$ cat src/rtl/axi4s_uart_cfg.sv
// UART with an elaboration-time frame format (5..8 data bits, none/even/odd parity, 1 or 2 stops)
// bridging AXI4-Stream byte channels; RX reports parity/framing errors on tuser and pulses overrun.
module axi4s_uart_cfg #(
  parameter int ACLK_FREQUENCY = 200000000,
  parameter int BAUD_RATE      = 9600,
  parameter int DATA_BITS      = 8,
  parameter int PARITY         = 0,
  parameter int STOP_BITS      = 1
) (
  input  logic       aclk,
  input  logic       aresetn,
  output logic       uart_txd,
  input  logic       uart_rxd,
  input  logic       tx_byte_tvalid,
  output logic       tx_byte_tready,
  input  logic [7:0] tx_byte_tdata,
  input  logic       tx_byte_tkeep,
  output logic       rx_byte_tvalid,
  input  logic       rx_byte_tready,
  output logic [7:0] rx_byte_tdata,
  output logic [1:0] rx_byte_tuser,
  output logic       rx_overrun
);

  localparam int CLKS_PER_BIT = ACLK_FREQUENCY / BAUD_RATE;
  localparam int CNT_W        = $clog2(CLKS_PER_BIT + 1);
  localparam logic [CNT_W-1:0] BIT_LAST  = CNT_W'(CLKS_PER_BIT - 1);
  localparam logic [CNT_W-1:0] BIT_HALF  = CNT_W'(CLKS_PER_BIT / 2);
  localparam logic [CNT_W-1:0] CNT_ONE   = CNT_W'(1);
  localparam logic [2:0]       DATA_LAST = 3'(DATA_BITS - 1);
  localparam logic [2:0]       STOP_LAST = 3'(STOP_BITS - 1);
  localparam logic             PAR_ODD   = (PARITY == 2);

  generate
    if (CLKS_PER_BIT < 4) begin : g_bad_clks
      $error("axi4s_uart_cfg: CLKS_PER_BIT must be at least 4");
    end
    if (DATA_BITS < 5 || DATA_BITS > 8) begin : g_bad_data
      $error("axi4s_uart_cfg: DATA_BITS must be 5..8");
    end
    if (PARITY < 0 || PARITY > 2) begin : g_bad_parity
      $error("axi4s_uart_cfg: PARITY must be 0, 1 or 2");
    end
    if (STOP_BITS < 1 || STOP_BITS > 2) begin : g_bad_stop
      $error("axi4s_uart_cfg: STOP_BITS must be 1 or 2");
    end
  endgenerate

  typedef enum logic [2:0] {S_IDLE, S_START, S_DATA, S_PARITY, S_STOP, S_BREAK} state_t;

  // ---------------- transmitter ----------------
  state_t               tx_state_reg;
  logic [CNT_W-1:0]     tx_cnt_reg;
  logic [2:0]           tx_bit_reg;
  logic [DATA_BITS-1:0] tx_shift_reg;
  logic                 tx_par_reg;
  logic                 txd_reg;
  logic                 tx_ready_reg;

  assign uart_txd       = txd_reg;
  assign tx_byte_tready = tx_ready_reg;

  always_ff @(posedge aclk) begin
    if (!aresetn) begin
      tx_state_reg <= S_IDLE;
      tx_cnt_reg   <= '0;
      tx_bit_reg   <= '0;
      tx_shift_reg <= '0;
      tx_par_reg   <= 1'b0;
      txd_reg      <= 1'b1;
      tx_ready_reg <= 1'b1;
    end else begin
      case (tx_state_reg)
        S_IDLE: begin
          // tkeep=0 beats are accepted here and simply dropped
          if (tx_byte_tvalid && tx_byte_tkeep) begin
            tx_shift_reg <= tx_byte_tdata[DATA_BITS-1:0];
            tx_par_reg   <= (^tx_byte_tdata[DATA_BITS-1:0]) ^ PAR_ODD;
            tx_cnt_reg   <= '0;
            txd_reg      <= 1'b0;
            tx_ready_reg <= 1'b0;
            tx_state_reg <= S_START;
          end
        end
        S_START: begin
          if (tx_cnt_reg == BIT_LAST) begin
            tx_cnt_reg   <= '0;
            tx_bit_reg   <= '0;
            txd_reg      <= tx_shift_reg[0];
            tx_shift_reg <= tx_shift_reg >> 1;
            tx_state_reg <= S_DATA;
          end else begin
            tx_cnt_reg <= tx_cnt_reg + CNT_ONE;
          end
        end
        S_DATA: begin
          if (tx_cnt_reg == BIT_LAST) begin
            tx_cnt_reg <= '0;
            if (tx_bit_reg == DATA_LAST) begin
              tx_bit_reg <= '0;
              if (PARITY != 0) begin
                txd_reg      <= tx_par_reg;
                tx_state_reg <= S_PARITY;
              end else begin
                txd_reg      <= 1'b1;
                tx_state_reg <= S_STOP;
              end
            end else begin
              tx_bit_reg   <= tx_bit_reg + 3'd1;
              txd_reg      <= tx_shift_reg[0];
              tx_shift_reg <= tx_shift_reg >> 1;
            end
          end else begin
            tx_cnt_reg <= tx_cnt_reg + CNT_ONE;
          end
        end
        S_PARITY: begin
          if (tx_cnt_reg == BIT_LAST) begin
            tx_cnt_reg   <= '0;
            tx_bit_reg   <= '0;
            txd_reg      <= 1'b1;
            tx_state_reg <= S_STOP;
          end else begin
            tx_cnt_reg <= tx_cnt_reg + CNT_ONE;
          end
        end
        S_STOP: begin
          if (tx_cnt_reg == BIT_LAST) begin
            tx_cnt_reg <= '0;
            if (tx_bit_reg == STOP_LAST) begin
              tx_bit_reg   <= '0;
              tx_ready_reg <= 1'b1;
              tx_state_reg <= S_IDLE;
            end else begin
              tx_bit_reg <= tx_bit_reg + 3'd1;
            end
          end else begin
            tx_cnt_reg <= tx_cnt_reg + CNT_ONE;
          end
        end
        default: begin
          txd_reg      <= 1'b1;
          tx_ready_reg <= 1'b1;
          tx_state_reg <= S_IDLE;
        end
      endcase
    end
  end

  // ---------------- receiver ----------------
  state_t               rx_state_reg;
  logic [CNT_W-1:0]     rx_cnt_reg;
  logic [2:0]           rx_bit_reg;
  logic [DATA_BITS-1:0] rx_shift_reg;
  logic                 rx_par_reg;
  logic                 rxd_meta_reg;
  logic                 rxd_sync_reg;
  logic                 rx_valid_reg;
  logic [7:0]           rx_data_reg;
  logic [1:0]           rx_user_reg;
  logic                 rx_ovr_reg;
  logic                 rx_par_err;
  logic [7:0]           rx_data_ext;

  assign rx_byte_tvalid = rx_valid_reg;
  assign rx_byte_tdata  = rx_data_reg;
  assign rx_byte_tuser  = rx_user_reg;
  assign rx_overrun     = rx_ovr_reg;

  always_comb begin
    rx_data_ext                  = '0;
    rx_data_ext[DATA_BITS-1:0]   = rx_shift_reg;
    rx_par_err = (PARITY != 0) && (rx_par_reg != ((^rx_shift_reg) ^ PAR_ODD));
  end

  always_ff @(posedge aclk) begin
    if (!aresetn) begin
      rxd_meta_reg <= 1'b1;
      rxd_sync_reg <= 1'b1;
      rx_state_reg <= S_IDLE;
      rx_cnt_reg   <= '0;
      rx_bit_reg   <= '0;
      rx_shift_reg <= '0;
      rx_par_reg   <= 1'b0;
      rx_valid_reg <= 1'b0;
      rx_data_reg  <= '0;
      rx_user_reg  <= '0;
      rx_ovr_reg   <= 1'b0;
    end else begin
      rxd_meta_reg <= uart_rxd;
      rxd_sync_reg <= rxd_meta_reg;
      rx_ovr_reg   <= 1'b0;
      if (rx_valid_reg && rx_byte_tready) begin
        rx_valid_reg <= 1'b0;
      end
      case (rx_state_reg)
        S_IDLE: begin
          if (!rxd_sync_reg) begin
            rx_cnt_reg   <= '0;
            rx_state_reg <= S_START;
          end
        end
        S_START: begin
          if (rx_cnt_reg == BIT_HALF) begin
            rx_cnt_reg <= '0;
            rx_bit_reg <= '0;
            rx_state_reg <= rxd_sync_reg ? S_IDLE : S_DATA;
          end else begin
            rx_cnt_reg <= rx_cnt_reg + CNT_ONE;
          end
        end
        S_DATA: begin
          if (rx_cnt_reg == BIT_LAST) begin
            rx_cnt_reg   <= '0;
            rx_shift_reg <= {rxd_sync_reg, rx_shift_reg[DATA_BITS-1:1]};
            if (rx_bit_reg == DATA_LAST) begin
              rx_state_reg <= (PARITY != 0) ? S_PARITY : S_STOP;
            end else begin
              rx_bit_reg <= rx_bit_reg + 3'd1;
            end
          end else begin
            rx_cnt_reg <= rx_cnt_reg + CNT_ONE;
          end
        end
        S_PARITY: begin
          if (rx_cnt_reg == BIT_LAST) begin
            rx_cnt_reg   <= '0;
            rx_par_reg   <= rxd_sync_reg;
            rx_state_reg <= S_STOP;
          end else begin
            rx_cnt_reg <= rx_cnt_reg + CNT_ONE;
          end
        end
        S_STOP: begin
          if (rx_cnt_reg == BIT_LAST) begin
            rx_cnt_reg <= '0;
            // a slot freed by a same-cycle handshake can take the new byte
            if (!rx_valid_reg || rx_byte_tready) begin
              rx_data_reg  <= rx_data_ext;
              rx_user_reg  <= {~rxd_sync_reg, rx_par_err};
              rx_valid_reg <= 1'b1;
            end else begin
              rx_ovr_reg <= 1'b1;
            end
            rx_state_reg <= rxd_sync_reg ? S_IDLE : S_BREAK;
          end else begin
            rx_cnt_reg <= rx_cnt_reg + CNT_ONE;
          end
        end
        S_BREAK: begin
          if (rxd_sync_reg) begin
            rx_state_reg <= S_IDLE;
          end
        end
        default: rx_state_reg <= S_IDLE;
      endcase
    end
  end

endmodule

$ cat config.mk
export PLATFORM = asap7
export DESIGN_NAME = axi4s_uart_cfg
export DESIGN_NICKNAME = d
export VERILOG_FILES = /design/src/rtl/axi4s_uart_cfg.sv
export SDC_FILE = /design/constraint.sdc
export NUM_CORES = 1
export LEC_CHECK = 0
export BUFFER_PORTS_ARGS = -buffer_cell BUFx2_ASAP7_75t_R
export CELL_PAD_IN_SITES_DETAIL_PLACEMENT = 1
export CELL_PAD_IN_SITES_GLOBAL_PLACEMENT = 1
export CORE_MARGIN = 2
export CORE_UTILIZATION = 40
export CORNER = WC
export DETAILED_ROUTE_END_ITERATION = 6
export PLACE_DENSITY = 0.71
export SLEW_MARGIN = 25
export SYNTH_ARGS = -nofsm -noshare
export SYNTH_HDL_FRONTEND = slang
export SYNTH_SLANG_ARGS = --single-unit
$ cat constraint.sdc
# times in ps, capacitances in fF
create_clock -name aclk -period 650 [get_ports aclk]
set_input_delay 65 -clock aclk [delete_from_list [all_inputs] [get_ports aclk]]
set_output_delay 65 -clock aclk [all_outputs]
set_load 0.5 [all_outputs]
==> results of run 1 <==
## what timing repair did
item / in CTS / in global routing
hold endpoints to repair: 0 / 1
hold buffers: 0 / 1
setup endpoints to repair: 0 / 0
## metal layers
layer / vias up / GRT usage (%)
M1: 1525 / -
M2: 2011 / 11.0
M7: - / 0
M4: 24 / 1.79
M6: 0 / 0
M3: 109 / 9.10
M5: 0 / 2.11
## Yosys cell counts, drive strengths merged
cell and instances:
AND2 23, DFFHQN 73, AO32 2, NOR3 1, AO211 1, NAND3 3
XOR2 9, AOI21 8, OAI21 13, OAI22 2, OA211 29, OR2 4
OR5 6, AO221 2, AOI211 1, AND5 4, OR3 16, OR4 14
OA222 1, AND3 26, AND4 10, AO33 1, NAND2 43, NOR2 16
TIELO 1, BUF 48, AO21 24, XNOR2 5, INV 51, OA21 16
## tightest hold or removal path: cells and delay by family
kind	cells	cell delay [ps]
buffers and inverters	1	20
and+or+nand+nor	2	49
## logic make-up (layout without fill, tap and decap cells)
family	Yosys count	in the layout	synth area share [%]
compound gates	100	100	19.4
flops	73	73	37.3
other cells	1	1	0.0766
simple gates	166	166	27.3
xor+xnor	14	14	3.96
buf+inv	99	101	12.0
## layout make-up
class,instances,area share [%]
Tie cell,1,0.0736
Timing Repair Buffer,35,4.51
Sequential cell,73,35.8
Clock inverter,1,0.123
Multi-Input combinational cell,280,48.7
Tap cell,86,4.22
Inverter,51,3.75
Clock buffer,14,2.75
## stage by stage
step                total power [mW]  std cells  hold WS, ps  cell area [µm²]  util (%)
finish                         0.216        541         17.7             59.4      43.1
global route                   0.223        541         15.3             59.4      43.1
floorplan                      0.148        453         67.4             57.1         -
CTS                            0.217        537         3.40             59.0      42.8
detailed placement             0.150        522         68.0             57.3      41.5
global placement               0.149        522         67.7             57.3      41.5
## report_power, final
| part | leakage, nW | internal (mW) | total, mW | switching [mW] |
|---|---|---|---|---|
| combinational | 549 | 0.0153 | 0.0323 | 0.0164 |
| sequential | 189 | 0.110 | 0.113 | 0.00369 |
| clock | 29.1 | 0.0355 | 0.0701 | 0.0346 |
| total | 767 | 0.160 | 0.216 | 0.0547 |
## final timing paths
check / from / end / slack, ps / depth (start not counted)
min: rx_byte_tready / rx_overrun$_SDFF_PN0_ / 18 / 3
min reg2reg: rxd_meta_reg$_SDFF_PN1_ / rxd_sync_reg$_SDFF_PN1_ / 63 / 1
max reg2reg: rx_state_reg[2]$_SDFFE_PN0P_ / rx_cnt_reg[13]$_SDFFE_PN0P_ / 114 / 6
max: rx_state_reg[2]$_SDFFE_PN0P_ / rx_cnt_reg[13]$_SDFFE_PN0P_ / 114 / 6
==> results by stage, run 1 <==
Final layout:
- The antenna cell count is 0.
- The fraction of layout cells with a size suffix above 1 is 30.8%.
- The library cell used most frequently in the layout, excluding fill and tap cells, is DFFHQNx1_ASAP7_75t_R.
- The number of nets in the finished design is 465.
- The layout-stage area growth over the synthesis result is 4.01%.
- The sequential standard cell area is 21.3 µm².
- The area of the multi-input gates is 29.0 µm².
- In the layout the commonest cells are DFFHQNx1_ASAP7_75t_R (73), INVx1_ASAP7_75t_R (51), NAND2x1_ASAP7_75t_R (43), BUFx2_ASAP7_75t_R (33), OA211x2_ASAP7_75t_R (29).
- The number of fill cells is 874.

Global routing:
- The maximum number of pins on one net before global-route repair is 31.
- Global routing used 4.91% of the available tracks across all layers.
- The wire length of the first global-routing pass is 1.62 mm.
- After global routing the overflow that remains totals 0.
- The number of global-route vias before repair came to 3574.

Synthesis:
- Sorting the synthesized cells by area gives the leading types as DFFHQNx1_ASAP7_75t_R (37%), NAND2x1_ASAP7_75t_R (6.6%), OA211x2_ASAP7_75t_R (5.9%).
- DFFHQNx1_ASAP7_75t_R takes more of the synthesized area than any other cell.
- Counting flops and latches in the post-synthesis netlist gives 73.
- The cell area after synthesis is 57.1 µm².
- The number of distinct library cells after synthesis is 36.
- The post-synth net total is 467.
- The sequential element share of the synthesized area is 37.3%.
- The area share of the largest cell type after synthesis is 37.3%.
- For this run, the number of Yosys warnings is 1.
- A synthesized cell averages 0.126 µm².
- The number of instances in the synthesized netlist is 453.

Route:
- The vias after detailed routing is 3669.
- In the detailed route, the total length drawn on M3 is 452 µm.
- The detailed-route DRC error count is 0.
- The routed length per placed instance is 1.81 µm.
- Summed over all layers, the routed wires come to 981 µm.
- The detail-routed via count per cell is 6.78.
- Routed signal wires occupy layers up through M5.
- The detailed-routed wire length on M4 is 64 µm.
- The M2 layer wirelength in the final routing is 432 µm.
- The detailed-routing iteration count for the pre-antenna-repair pass is 4.
- The count of nets left with antenna violations after detail routing is 0.
- The DRC violation total after the first TritonRoute iteration is 103.

Worst setup path:
- Traced cell by cell, the critical path runs through INVx1 > AND2x2 > OR5x1 > OR4x1 > XOR2x2 > AND2x4.
- STA puts the critical path data required time at 723 ps.
- The type of element launching the critical path is a flop.
- The critical path is of the flop to flop type.
- The largest delay contributor family on the critical path is simple AND/OR/NAND/NOR gates.
- The data arrival time of the critical path is 609 ps.
- The largest fanout on the critical path is 12.
- The kind of capture point of the worst setup path is a flop.
- Among all stages on the critical path, the largest delay is contributed by DFFHQNx1_ASAP7_75t_R.
- The number of buffers and inverters on the critical path is 1.
- The highest cell delay on the worst timing path is 127 ps.

Clock tree:
- The clock transition at the registers of the reported paths is 35 ps.
- The H-tree depth is 3.
- The longest clock path from root to sink contains 2 buffers.
- The CTS root buffer is BUFx4_ASAP7_75t_R.
- The TritonCTS buffer count is 9.
- The number of sinks handled by clock tree synthesis is 73.
- The quantity of gates resized following cts is 0.
- For the worst-skew pair, the clock arrives at the later sink with an insertion delay of 92 ps.
- The CTS tree is done.
- Buffers added to address setup during post-CTS repair amount to 0.

Floorplan:
- From left edge to right edge, the die measures 16.0 µm.
- The overall die area is 254 µm².
- The core area is 138 µm².
- The initial utilization of the core area, before any placement, comes to 41.4%.
- During I/O placement, the number of pins put on the boundary was 28.
- The floorplan die height is 16.0 µm.
- The total number of placement rows is 43.

Timing:
- The final worst slack is 114 ps.
- The worst pin sits at a relative slew slack of 42.9%.
- The count of final hold-check violations was 0.
- Setup violations remaining at the end of the flow were counted as 0.
- The number of pins exceeding their max-slew limit in the final report was 0.
- Subtracting the final worst setup slack from the clock period gives 536 ps.
- The peak clock frequency supported by timing is 1860 MHz.
- The share of the clock period used by the worst path after layout is 82.5%.
- Setup repair after global routing left no endpoint under its margin.
- At the pin with the least slew margin, the transition time is 183 ps.
- The clock skew is 6.73 ps.
- The final-layout setup total negative slack is 0 ps.

Pwr:
- Power spread over the standard cell area amounts to 3630 nW/µm².
- The leakage power total is 767 nW.
- The peak supply drop is 0.00105 V.

Run:
- Max-cap violations in this run came to 0.

Min path:
- The class of the tightest hold or removal check is primary input to flop.

Placed design:
- Buffers placed on the I/O ports in this run total 26.
- The HPWL after detailed placement is 717 µm.
- Routability-driven placement finished with a final weighted congestion of 0.545.
- At the placement stage, the worst setup path has a slack of 119 ps.

Run status:
- The run finished with clean final reports.
Note: power is estimated with default switching activity, not from simulation.
==> run 2: changes to the inputs <==
- PLACE_DENSITY: 0.71 -> 0.73
- clock period: 650 -> 470 ps (I/O delays scaled with it)
==> results by stage, run 2 (synthesis results as in run 1) <==
Timing:
- The headroom to the max-slew limit is 60.6%.
- The count of final hold-check violations is 0.
- The number of pins exceeding their max-slew limit in the final report is 0.
- The final worst slack is 8.13 ps.
- The final-report setup violation count is 0.
- In the finished design, the share of the clock period the worst path needs comes to 98.3%.
- The worst path needs 462 ps of the cycle, external delays included.
- Setup repair after global routing could not meet its margin everywhere.
- The clock skew is 6.52 ps.
- For the pin with the worst max-slew slack, the measured transition is 126 ps.
- Derived from the worst setup path, the maximum achievable clock frequency is 2170 MHz.

Worst setup path:
- The type of element launching the critical path is a flop.
- The kind of capture point of the worst setup path is a flop.
- The library cell contributing the largest single delay on the critical path is DFFHQNx1_ASAP7_75t_R.
- The critical path is of the flop to flop type.
- Traced cell by cell, the critical path runs through AND2x4 > AND3x2 > OR5x1 > BUFx3 > OR3x1 > XOR2x2 > AND2x2.
- The capture point of the worst reg-to-reg path is rx_cnt_reg[9]$_SDFFE_PN0P_.
- Of all nets on the critical path, the largest fanout is 8.
- The highest cell delay on the worst timing path is 99 ps.
- For the worst setup path, the data required time is 546 ps.
- The depth of the worst register-to-register path is 7.
- The worst flop-to-flop path startpoint is rx_state_reg[0]$_SDFFE_PN0P_.
- The worst setup path endpoint is rx_cnt_reg[9]$_SDFFE_PN0P_.
- The register-to-register setup slack is 8 ps.
- The critical path starts at rx_state_reg[0]$_SDFFE_PN0P_.
- The data arrival time of the critical path is 538 ps.

Placed design:
- The setup slack after placement is -3.40 ps.
- Routability-driven placement finished with a final weighted congestion of 0.536.
- The count of port buffers added during placement is 26.
- The HPWL after detailed placement is 749 µm.

Pwr:
- The analysis attributes to cell leakage a power of 824 nW.
- IR analysis of the VDD net gives a maximum drop of 0.00249 V.
- The power per unit of standard cell area is 5100 nW/µm².

Floorplan:
- The overall die area is 254 µm².
- The core region is 138 µm².
- The die is 16.0 µm wide.
- The floorplan die height is 16.0 µm.
- The starting density of the core is 41.4%.
- In this run the count of I/O pins placed on the die edge is 28.
- In this run the core area contains 43 standard-cell rows.

Clock tree:
- TritonCTS built the clock tree.
- Clock tree synthesis inserted a total of 9 buffers.
- The quantity of gates resized following cts is 0.
- The H-tree depth is 3.
- The clock reaches the later pin of the worst-skew pair after 95 ps.
- The clock transition at the registers of the reported paths is 38 ps.
- The clock passes through at most 2 buffers.
- The number of sinks handled by clock tree synthesis is 73.
- The CTS root buffer is BUFx4_ASAP7_75t_R.

Route:
- After detailed routing, the average wire length per cell comes to 1.78 µm.
- In the detailed route, the total length drawn on M3 is 472 µm.
- The detail-routed via count per cell is 6.66.
- The detailed router put a total of 449 µm of wire on M2.
- The DRC violation total after the first TritonRoute iteration is 60.
- The final wirelength is 1.02 mm.
- The vias after detailed routing is 3815.
- The detailed-routing iteration count for the pre-antenna-repair pass is 4.
- The count of nets left with antenna violations after detail routing is 0.
- The detailed-route DRC error count is 0.
- The detailed-routed wire length on M4 is 66 µm.

Global routing:
- The maximum number of pins on one net before global-route repair is 23.
- The global route total overflow is 0.
- The number of global-route vias before repair is 3701.
- The first global-routing pass estimated 1.67 mm of wire.
- The aggregate global-route resource usage is 5.05%.

Run:
- The max-capacitance violation count is 0.

Final layout:
- In the layout the commonest cells are DFFHQNx1_ASAP7_75t_R (73), BUFx2_ASAP7_75t_R (60), INVx1_ASAP7_75t_R (51), NAND2x1_ASAP7_75t_R (42), OA211x2_ASAP7_75t_R (29).
- Compared with the post-synthesis result, the final layout area differs by 9.19%.
- The utilization after layout is 45.2%.
- The fraction of layout cells with a size suffix above 1 is 35.5%.
- Leaving out fill and tap cells, the most frequent cell in the layout is DFFHQNx1_ASAP7_75t_R.
- In the final design database the tool counted 496 nets.
- The antenna cell count is 0.

Min path:
- The class of the tightest hold or removal check is primary input to flop.
- The worst hold path begins at tx_byte_tdata[7].

Run status:
- The flow ran to the end, and the final reports show no timing, DRC or antenna violations.
run 2: how the worst min path moves through the flow:
stage,end,slack [ps],depth (start not counted)
3_5_place_dp,rxd_sync_reg$_SDFF_PN1_,68,1
5_1_grt,tx_shift_reg[7]$_SDFFE_PN0P_,3,3
3_3_place_gp,rxd_sync_reg$_SDFF_PN1_,68,1
2_1_floorplan,rxd_meta_reg$_SDFF_PN1_,63,1
6_report,tx_shift_reg[7]$_SDFFE_PN0P_,10,3
4_1_cts,tx_shift_reg[7]$_SDFFE_PN0P_,6,3
run 2: per-stage QoR:
stage | setup TNS (ps) | cell area, µm² | hold WS, ps | cells | power [mW]
floorplan | -31.1 | 57.2 | 63.4 | 453 | 0.204
global placement | 0 | 59.6 | 67.8 | 551 | 0.208
detailed placement | -3.40 | 59.6 | 68.0 | 551 | 0.209
CTS | 0 | 62.1 | 6.42 | 570 | 0.319
global route | -4.63 | 62.4 | 3.44 | 573 | 0.328
finish | 0 | 62.4 | 10.3 | 573 | 0.318
run 2: timing repair:
action | in CTS | in global routing
pin swaps | 1 | 1
cloned | 0 | 0
setup endpoints to repair | 1 | 12
endpoints found under the hold margin | 2 | 0
setup buffers | 1 | 3
hold buffers | 2 | 0
run 2: where the power goes:
part,switching (mW),internal [mW]
clock network,0.0578,0.0561
registers,0.00369,0.151
logic,0.0248,0.0238
run 2: layout make-up:
type                    count  area, µm²
fillers                   892       75.5
well taps                  86       2.51
flip-flops and latches     73       21.3
multi-input cells         280       29.0
clock buffers              11       1.56
inverters                  51       2.23
tie cells                   1     0.0437
clock inverters             5      0.714
repair buffers             66       5.02
run 2: per-layer routing:
metal / track usage (%) / share of wire [%]
M2: 11.1 / 44
M3: 9.69 / 46
M4: 1.97 / 6.5
M5: 1.95 / 3.0
M6: 0 / 0
M7: 0 / 0
run 2: worst max-delay path, delay by kind of cell (launching register included):
| family | cells | cell delay (ps) |
|---|---|---|
| XOR/XNOR | 1 | 52 |
| buffers and inverters | 1 | 51 |
| flip-flops | 1 | 99 |
| AND/OR/NAND/NOR | 5 | 239 |
==> run 3: changes to the inputs <==
- ABC_AREA: not set -> 1
==> results by stage, run 3 <==
Global routing:
- Across every metal layer, demand over resource in global routing totals 5.18%.
- The number of global-route vias before repair is 4596.
- The maximum number of pins on one net before global-route repair is 24.
- The global route total overflow is 0.
- The wire length of the first global-routing pass is 2.09 mm.

Route:
- The routed length per placed instance is 1.73 µm.
- Wires add up to 1.23 mm.
- The routed layout has 4463 vias.
- Dividing the detail-routed via count by the number of cells gives 6.29.
- The DRC violation total after the first TritonRoute iteration is 49.
- The detailed-route DRC error count is 0.
- The detail route stage leaves a number of antenna-violating nets equal to 0.
- The first detailed-routing pass took 2 iterations.

Worst setup path:
- The largest fanout on the critical path is 7.
- STA puts the critical path data required time at 542 ps.
- STA classifies the critical path startpoint as a flop.
- The kind of capture point of the worst setup path is a flop.
- The data arrival time of the critical path is 509 ps.
- The category of the most critical setup path is flop to flop.

Floorplan:
- The floorplan die height is 17.3 µm.
- The core region is 171 µm².
- Once the floorplan was initialized, standard cells occupied 41.2% of the core.
- 28 I/O pins were placed.
- The die covers 299 µm².
- The total number of placement rows is 48.
- The die is 17.3 µm wide.

Timing:
- Setup repair after global routing left no endpoint under its margin.
- The peak clock frequency supported by timing is 2290 MHz.
- The share of the clock period used by the worst path after layout is 93.0%.
- The clock skew is 5.71 ps.
- Adding up every negative setup slack in the final design gives 0 ps.
- The final-report setup violation count is 0.
- The number of pins exceeding their max-slew limit in the final report is 0.
- For the pin with the worst max-slew slack, the measured transition is 153 ps.
- The clock period minus worst slack is 437 ps.
- In this run the tightest slew margin relative to its limit is 52.1%.
- The count of final hold-check violations is 0.
- The final hold slack is 11.3 ps.

Pwr:
- For this design the static power due to leakage is 920 nW.
- The clock network power share is 34.1%.
- The fraction of power spent switching nets is 29.8%.
- The peak supply drop is 0.00112 V.
- The switching power is 0.103 mW.
- The combinational power share is 20.9%.
- The share of total power dissipated in sequential elements is 45.0%.
- The total power of the final layout is 0.346 mW.
- The power per unit of standard cell area is 4510 nW/µm².
- Cell internal power was estimated by the tool at 0.242 mW.

Clock tree:
- In this run the clock root is driven by a BUFx4_ASAP7_75t_R.
- Buffers inserted to repair hold after CTS numbered 3.
- The clock insertion delay at the later pin of the skew report is 94 ps.
- In this run the post-CTS setup repair buffer count came out at 0.
- Buffers inserted during clock tree synthesis total 9.
- The tree built by TritonCTS fans out to 73 sinks.
- The CTS tree is done.
- Clock-pin slew was measured on the worst setup and hold paths at 37 ps.
- The quantity of gates resized following cts is 0.
- The H-tree generated during clock tree synthesis spans 3 levels.
- No sink is reached through more buffers than the 2 on the longest clock path.

Final layout:
- After filler insertion, the fill cell instance count of the layout stands at 1146.
- Measured on the finished design, the core utilization comes to 44.7%.
- Leaving out fill and tap cells, the most frequent cell in the layout is INVx1_ASAP7_75t_R.
- The top cell types in the final layout, fill and taps aside, are INVx1_ASAP7_75t_R (76), DFFHQNx1_ASAP7_75t_R (73), NAND2x1_ASAP7_75t_R (67), NOR2x1_ASAP7_75t_R (50), AOI21x1_ASAP7_75t_R (43).
- The number of nets in the finished design is 623.
- The repair_antennas step left the layout with diodes totalling 0.
- In the final layout, the share of cells above drive strength 1 is 25.9%.
- The layout-stage area growth over the synthesis result is 8.55%.

Synthesis:
- The area share of the largest cell type after synthesis is 30.1%.
- After synthesis, the netlist uses 35 different library cells.
- In the synthesized netlist the dominant register cell turns out to be DFFHQNx1_ASAP7_75t_R.
- By count the netlist is led by INVx1_ASAP7_75t_R (77), DFFHQNx1_ASAP7_75t_R (73), NAND2x1_ASAP7_75t_R (67), NOR2x1_ASAP7_75t_R (50), AOI21x1_ASAP7_75t_R (43).
- For this run, the number of Yosys warnings is 1.
- The biggest area consumer among synthesized cells is DFFHQNx1_ASAP7_75t_R.
- The most used standard cell by instance count after synthesis is INVx1_ASAP7_75t_R.
- Yosys attributes the largest share of cell area to DFFHQNx1_ASAP7_75t_R (30%), NAND2x1_ASAP7_75t_R (8.3%), AOI21x1_ASAP7_75t_R (7.1%).
- For this run, asynchronously set or reset flops after synthesis account for 0%.
- The sequential element share of the synthesized area is 30.1%.
- The synthesis-stage register bit count is 73.
- The mean instance size in the synthesized netlist is 0.123 µm².
- The post-synth net total is 586.
- The cell area after synthesis is 70.6 µm².
- Synthesis produced 572 cells.

Placed design:
- At the end of routability-driven placement, the weighted congestion stood at 0.567.
- The HPWL after detailed placement is 963 µm.
- Buffers placed on the I/O ports in this run total 26.

Run status:
- The run finished with clean final reports.

Min path:
- The class of the tightest hold or removal check is primary input to flop.

Run:
- The max-capacitance violation count is 0.
run 3: changes by cell type after synthesis, moves of 27 or more:
cell / change
BUFx2_ASAP7_75t_R: -28
AOI21x1_ASAP7_75t_R: +35
OAI21x1_ASAP7_75t_R: +27
NOR2x1_ASAP7_75t_R: +34
NAND3x1_ASAP7_75t_R: +27
OA211x2_ASAP7_75t_R: -29
run 3: cell families after synthesis:
| kind of cell | after synthesis | share of synthesized area [%] |
|---|---|---|
| compound gates | 119 | 18.6 |
| xor+xnor | 6 | 1.36 |
| buf+inv | 110 | 9.42 |
| flops | 73 | 30.1 |
| other cells | 1 | 0.0619 |
| simple gates | 263 | 40.4 |
run 3: critical path, stage by stage, from the launching register on:
cell,delay [ps]
DFFHQNx1_ASAP7_75t_R,134
NOR2x1_ASAP7_75t_R,60
NOR2x2_ASAP7_75t_R,36
NAND2x2_ASAP7_75t_R,33
NAND2x1_ASAP7_75t_R,43
INVx2_ASAP7_75t_R,32
NAND2x1_ASAP7_75t_R,27
NOR3x1_ASAP7_75t_R,30
NOR2x2_ASAP7_75t_R,18
run 3: final cells by class:
cell class / count / area, µm² / area share (%)
inverters: 90 / 4.18 / 5.46
flip-flops and latches: 73 / 21.3 / 27.8
multi-input cells: 388 / 42.6 / 55.6
well taps: 96 / 2.80 / 3.65
tie cells: 1 / 0.0437 / 0.0571
repair buffers: 46 / 3.56 / 4.64
clock buffers: 14 / 2.00 / 2.61
clock inverters: 2 / 0.146 / 0.190
run 3: path summary, 6_finish.rpt:
check	start	end	slack, ps	cells past startpoint
min	aresetn	rxd_sync_reg$_SDFF_PN1_	11	2
min reg2reg	rxd_meta_reg$_SDFF_PN1_	rxd_sync_reg$_SDFF_PN1_	71	1
max reg2reg	tx_state_reg[2]$_SDFFE_PN0P_	tx_cnt_reg[13]$_SDFFE_PN0P_	33	8
max	tx_state_reg[2]$_SDFFE_PN0P_	tx_cnt_reg[13]$_SDFFE_PN0P_	33	8
run 3: power by group through the flow:
stage	sequential, mW	clock [mW]	combinational (mW)
3_3_place_gp	0.161	0	0.0714
4_1_cts	0.156	0.120	0.0732
5_1_grt	0.156	0.125	0.0763
2_1_floorplan	0.162	0	0.0675
3_5_place_dp	0.162	0	0.0725
6_report	0.156	0.118	0.0722
run 3: per-layer routing:
metal	GRT usage [%]	part of all wire [%]	wire length, µm
M4	1.21	4.5	55
M3	10.8	50	615
M6	0	0	0
M5	1.57	2.2	27
M2	11.4	43	528
M7	0	0	0
run 3: stage by stage:
step	instances	area (µm²)	worst slack, ps
6_report	710	76.6	33.1
5_1_grt	710	76.6	14.7
4_1_cts	710	76.6	32.2
3_5_place_dp	691	74.3	35.3
3_3_place_gp	691	74.3	40.1
2_1_floorplan	572	70.6	63.7
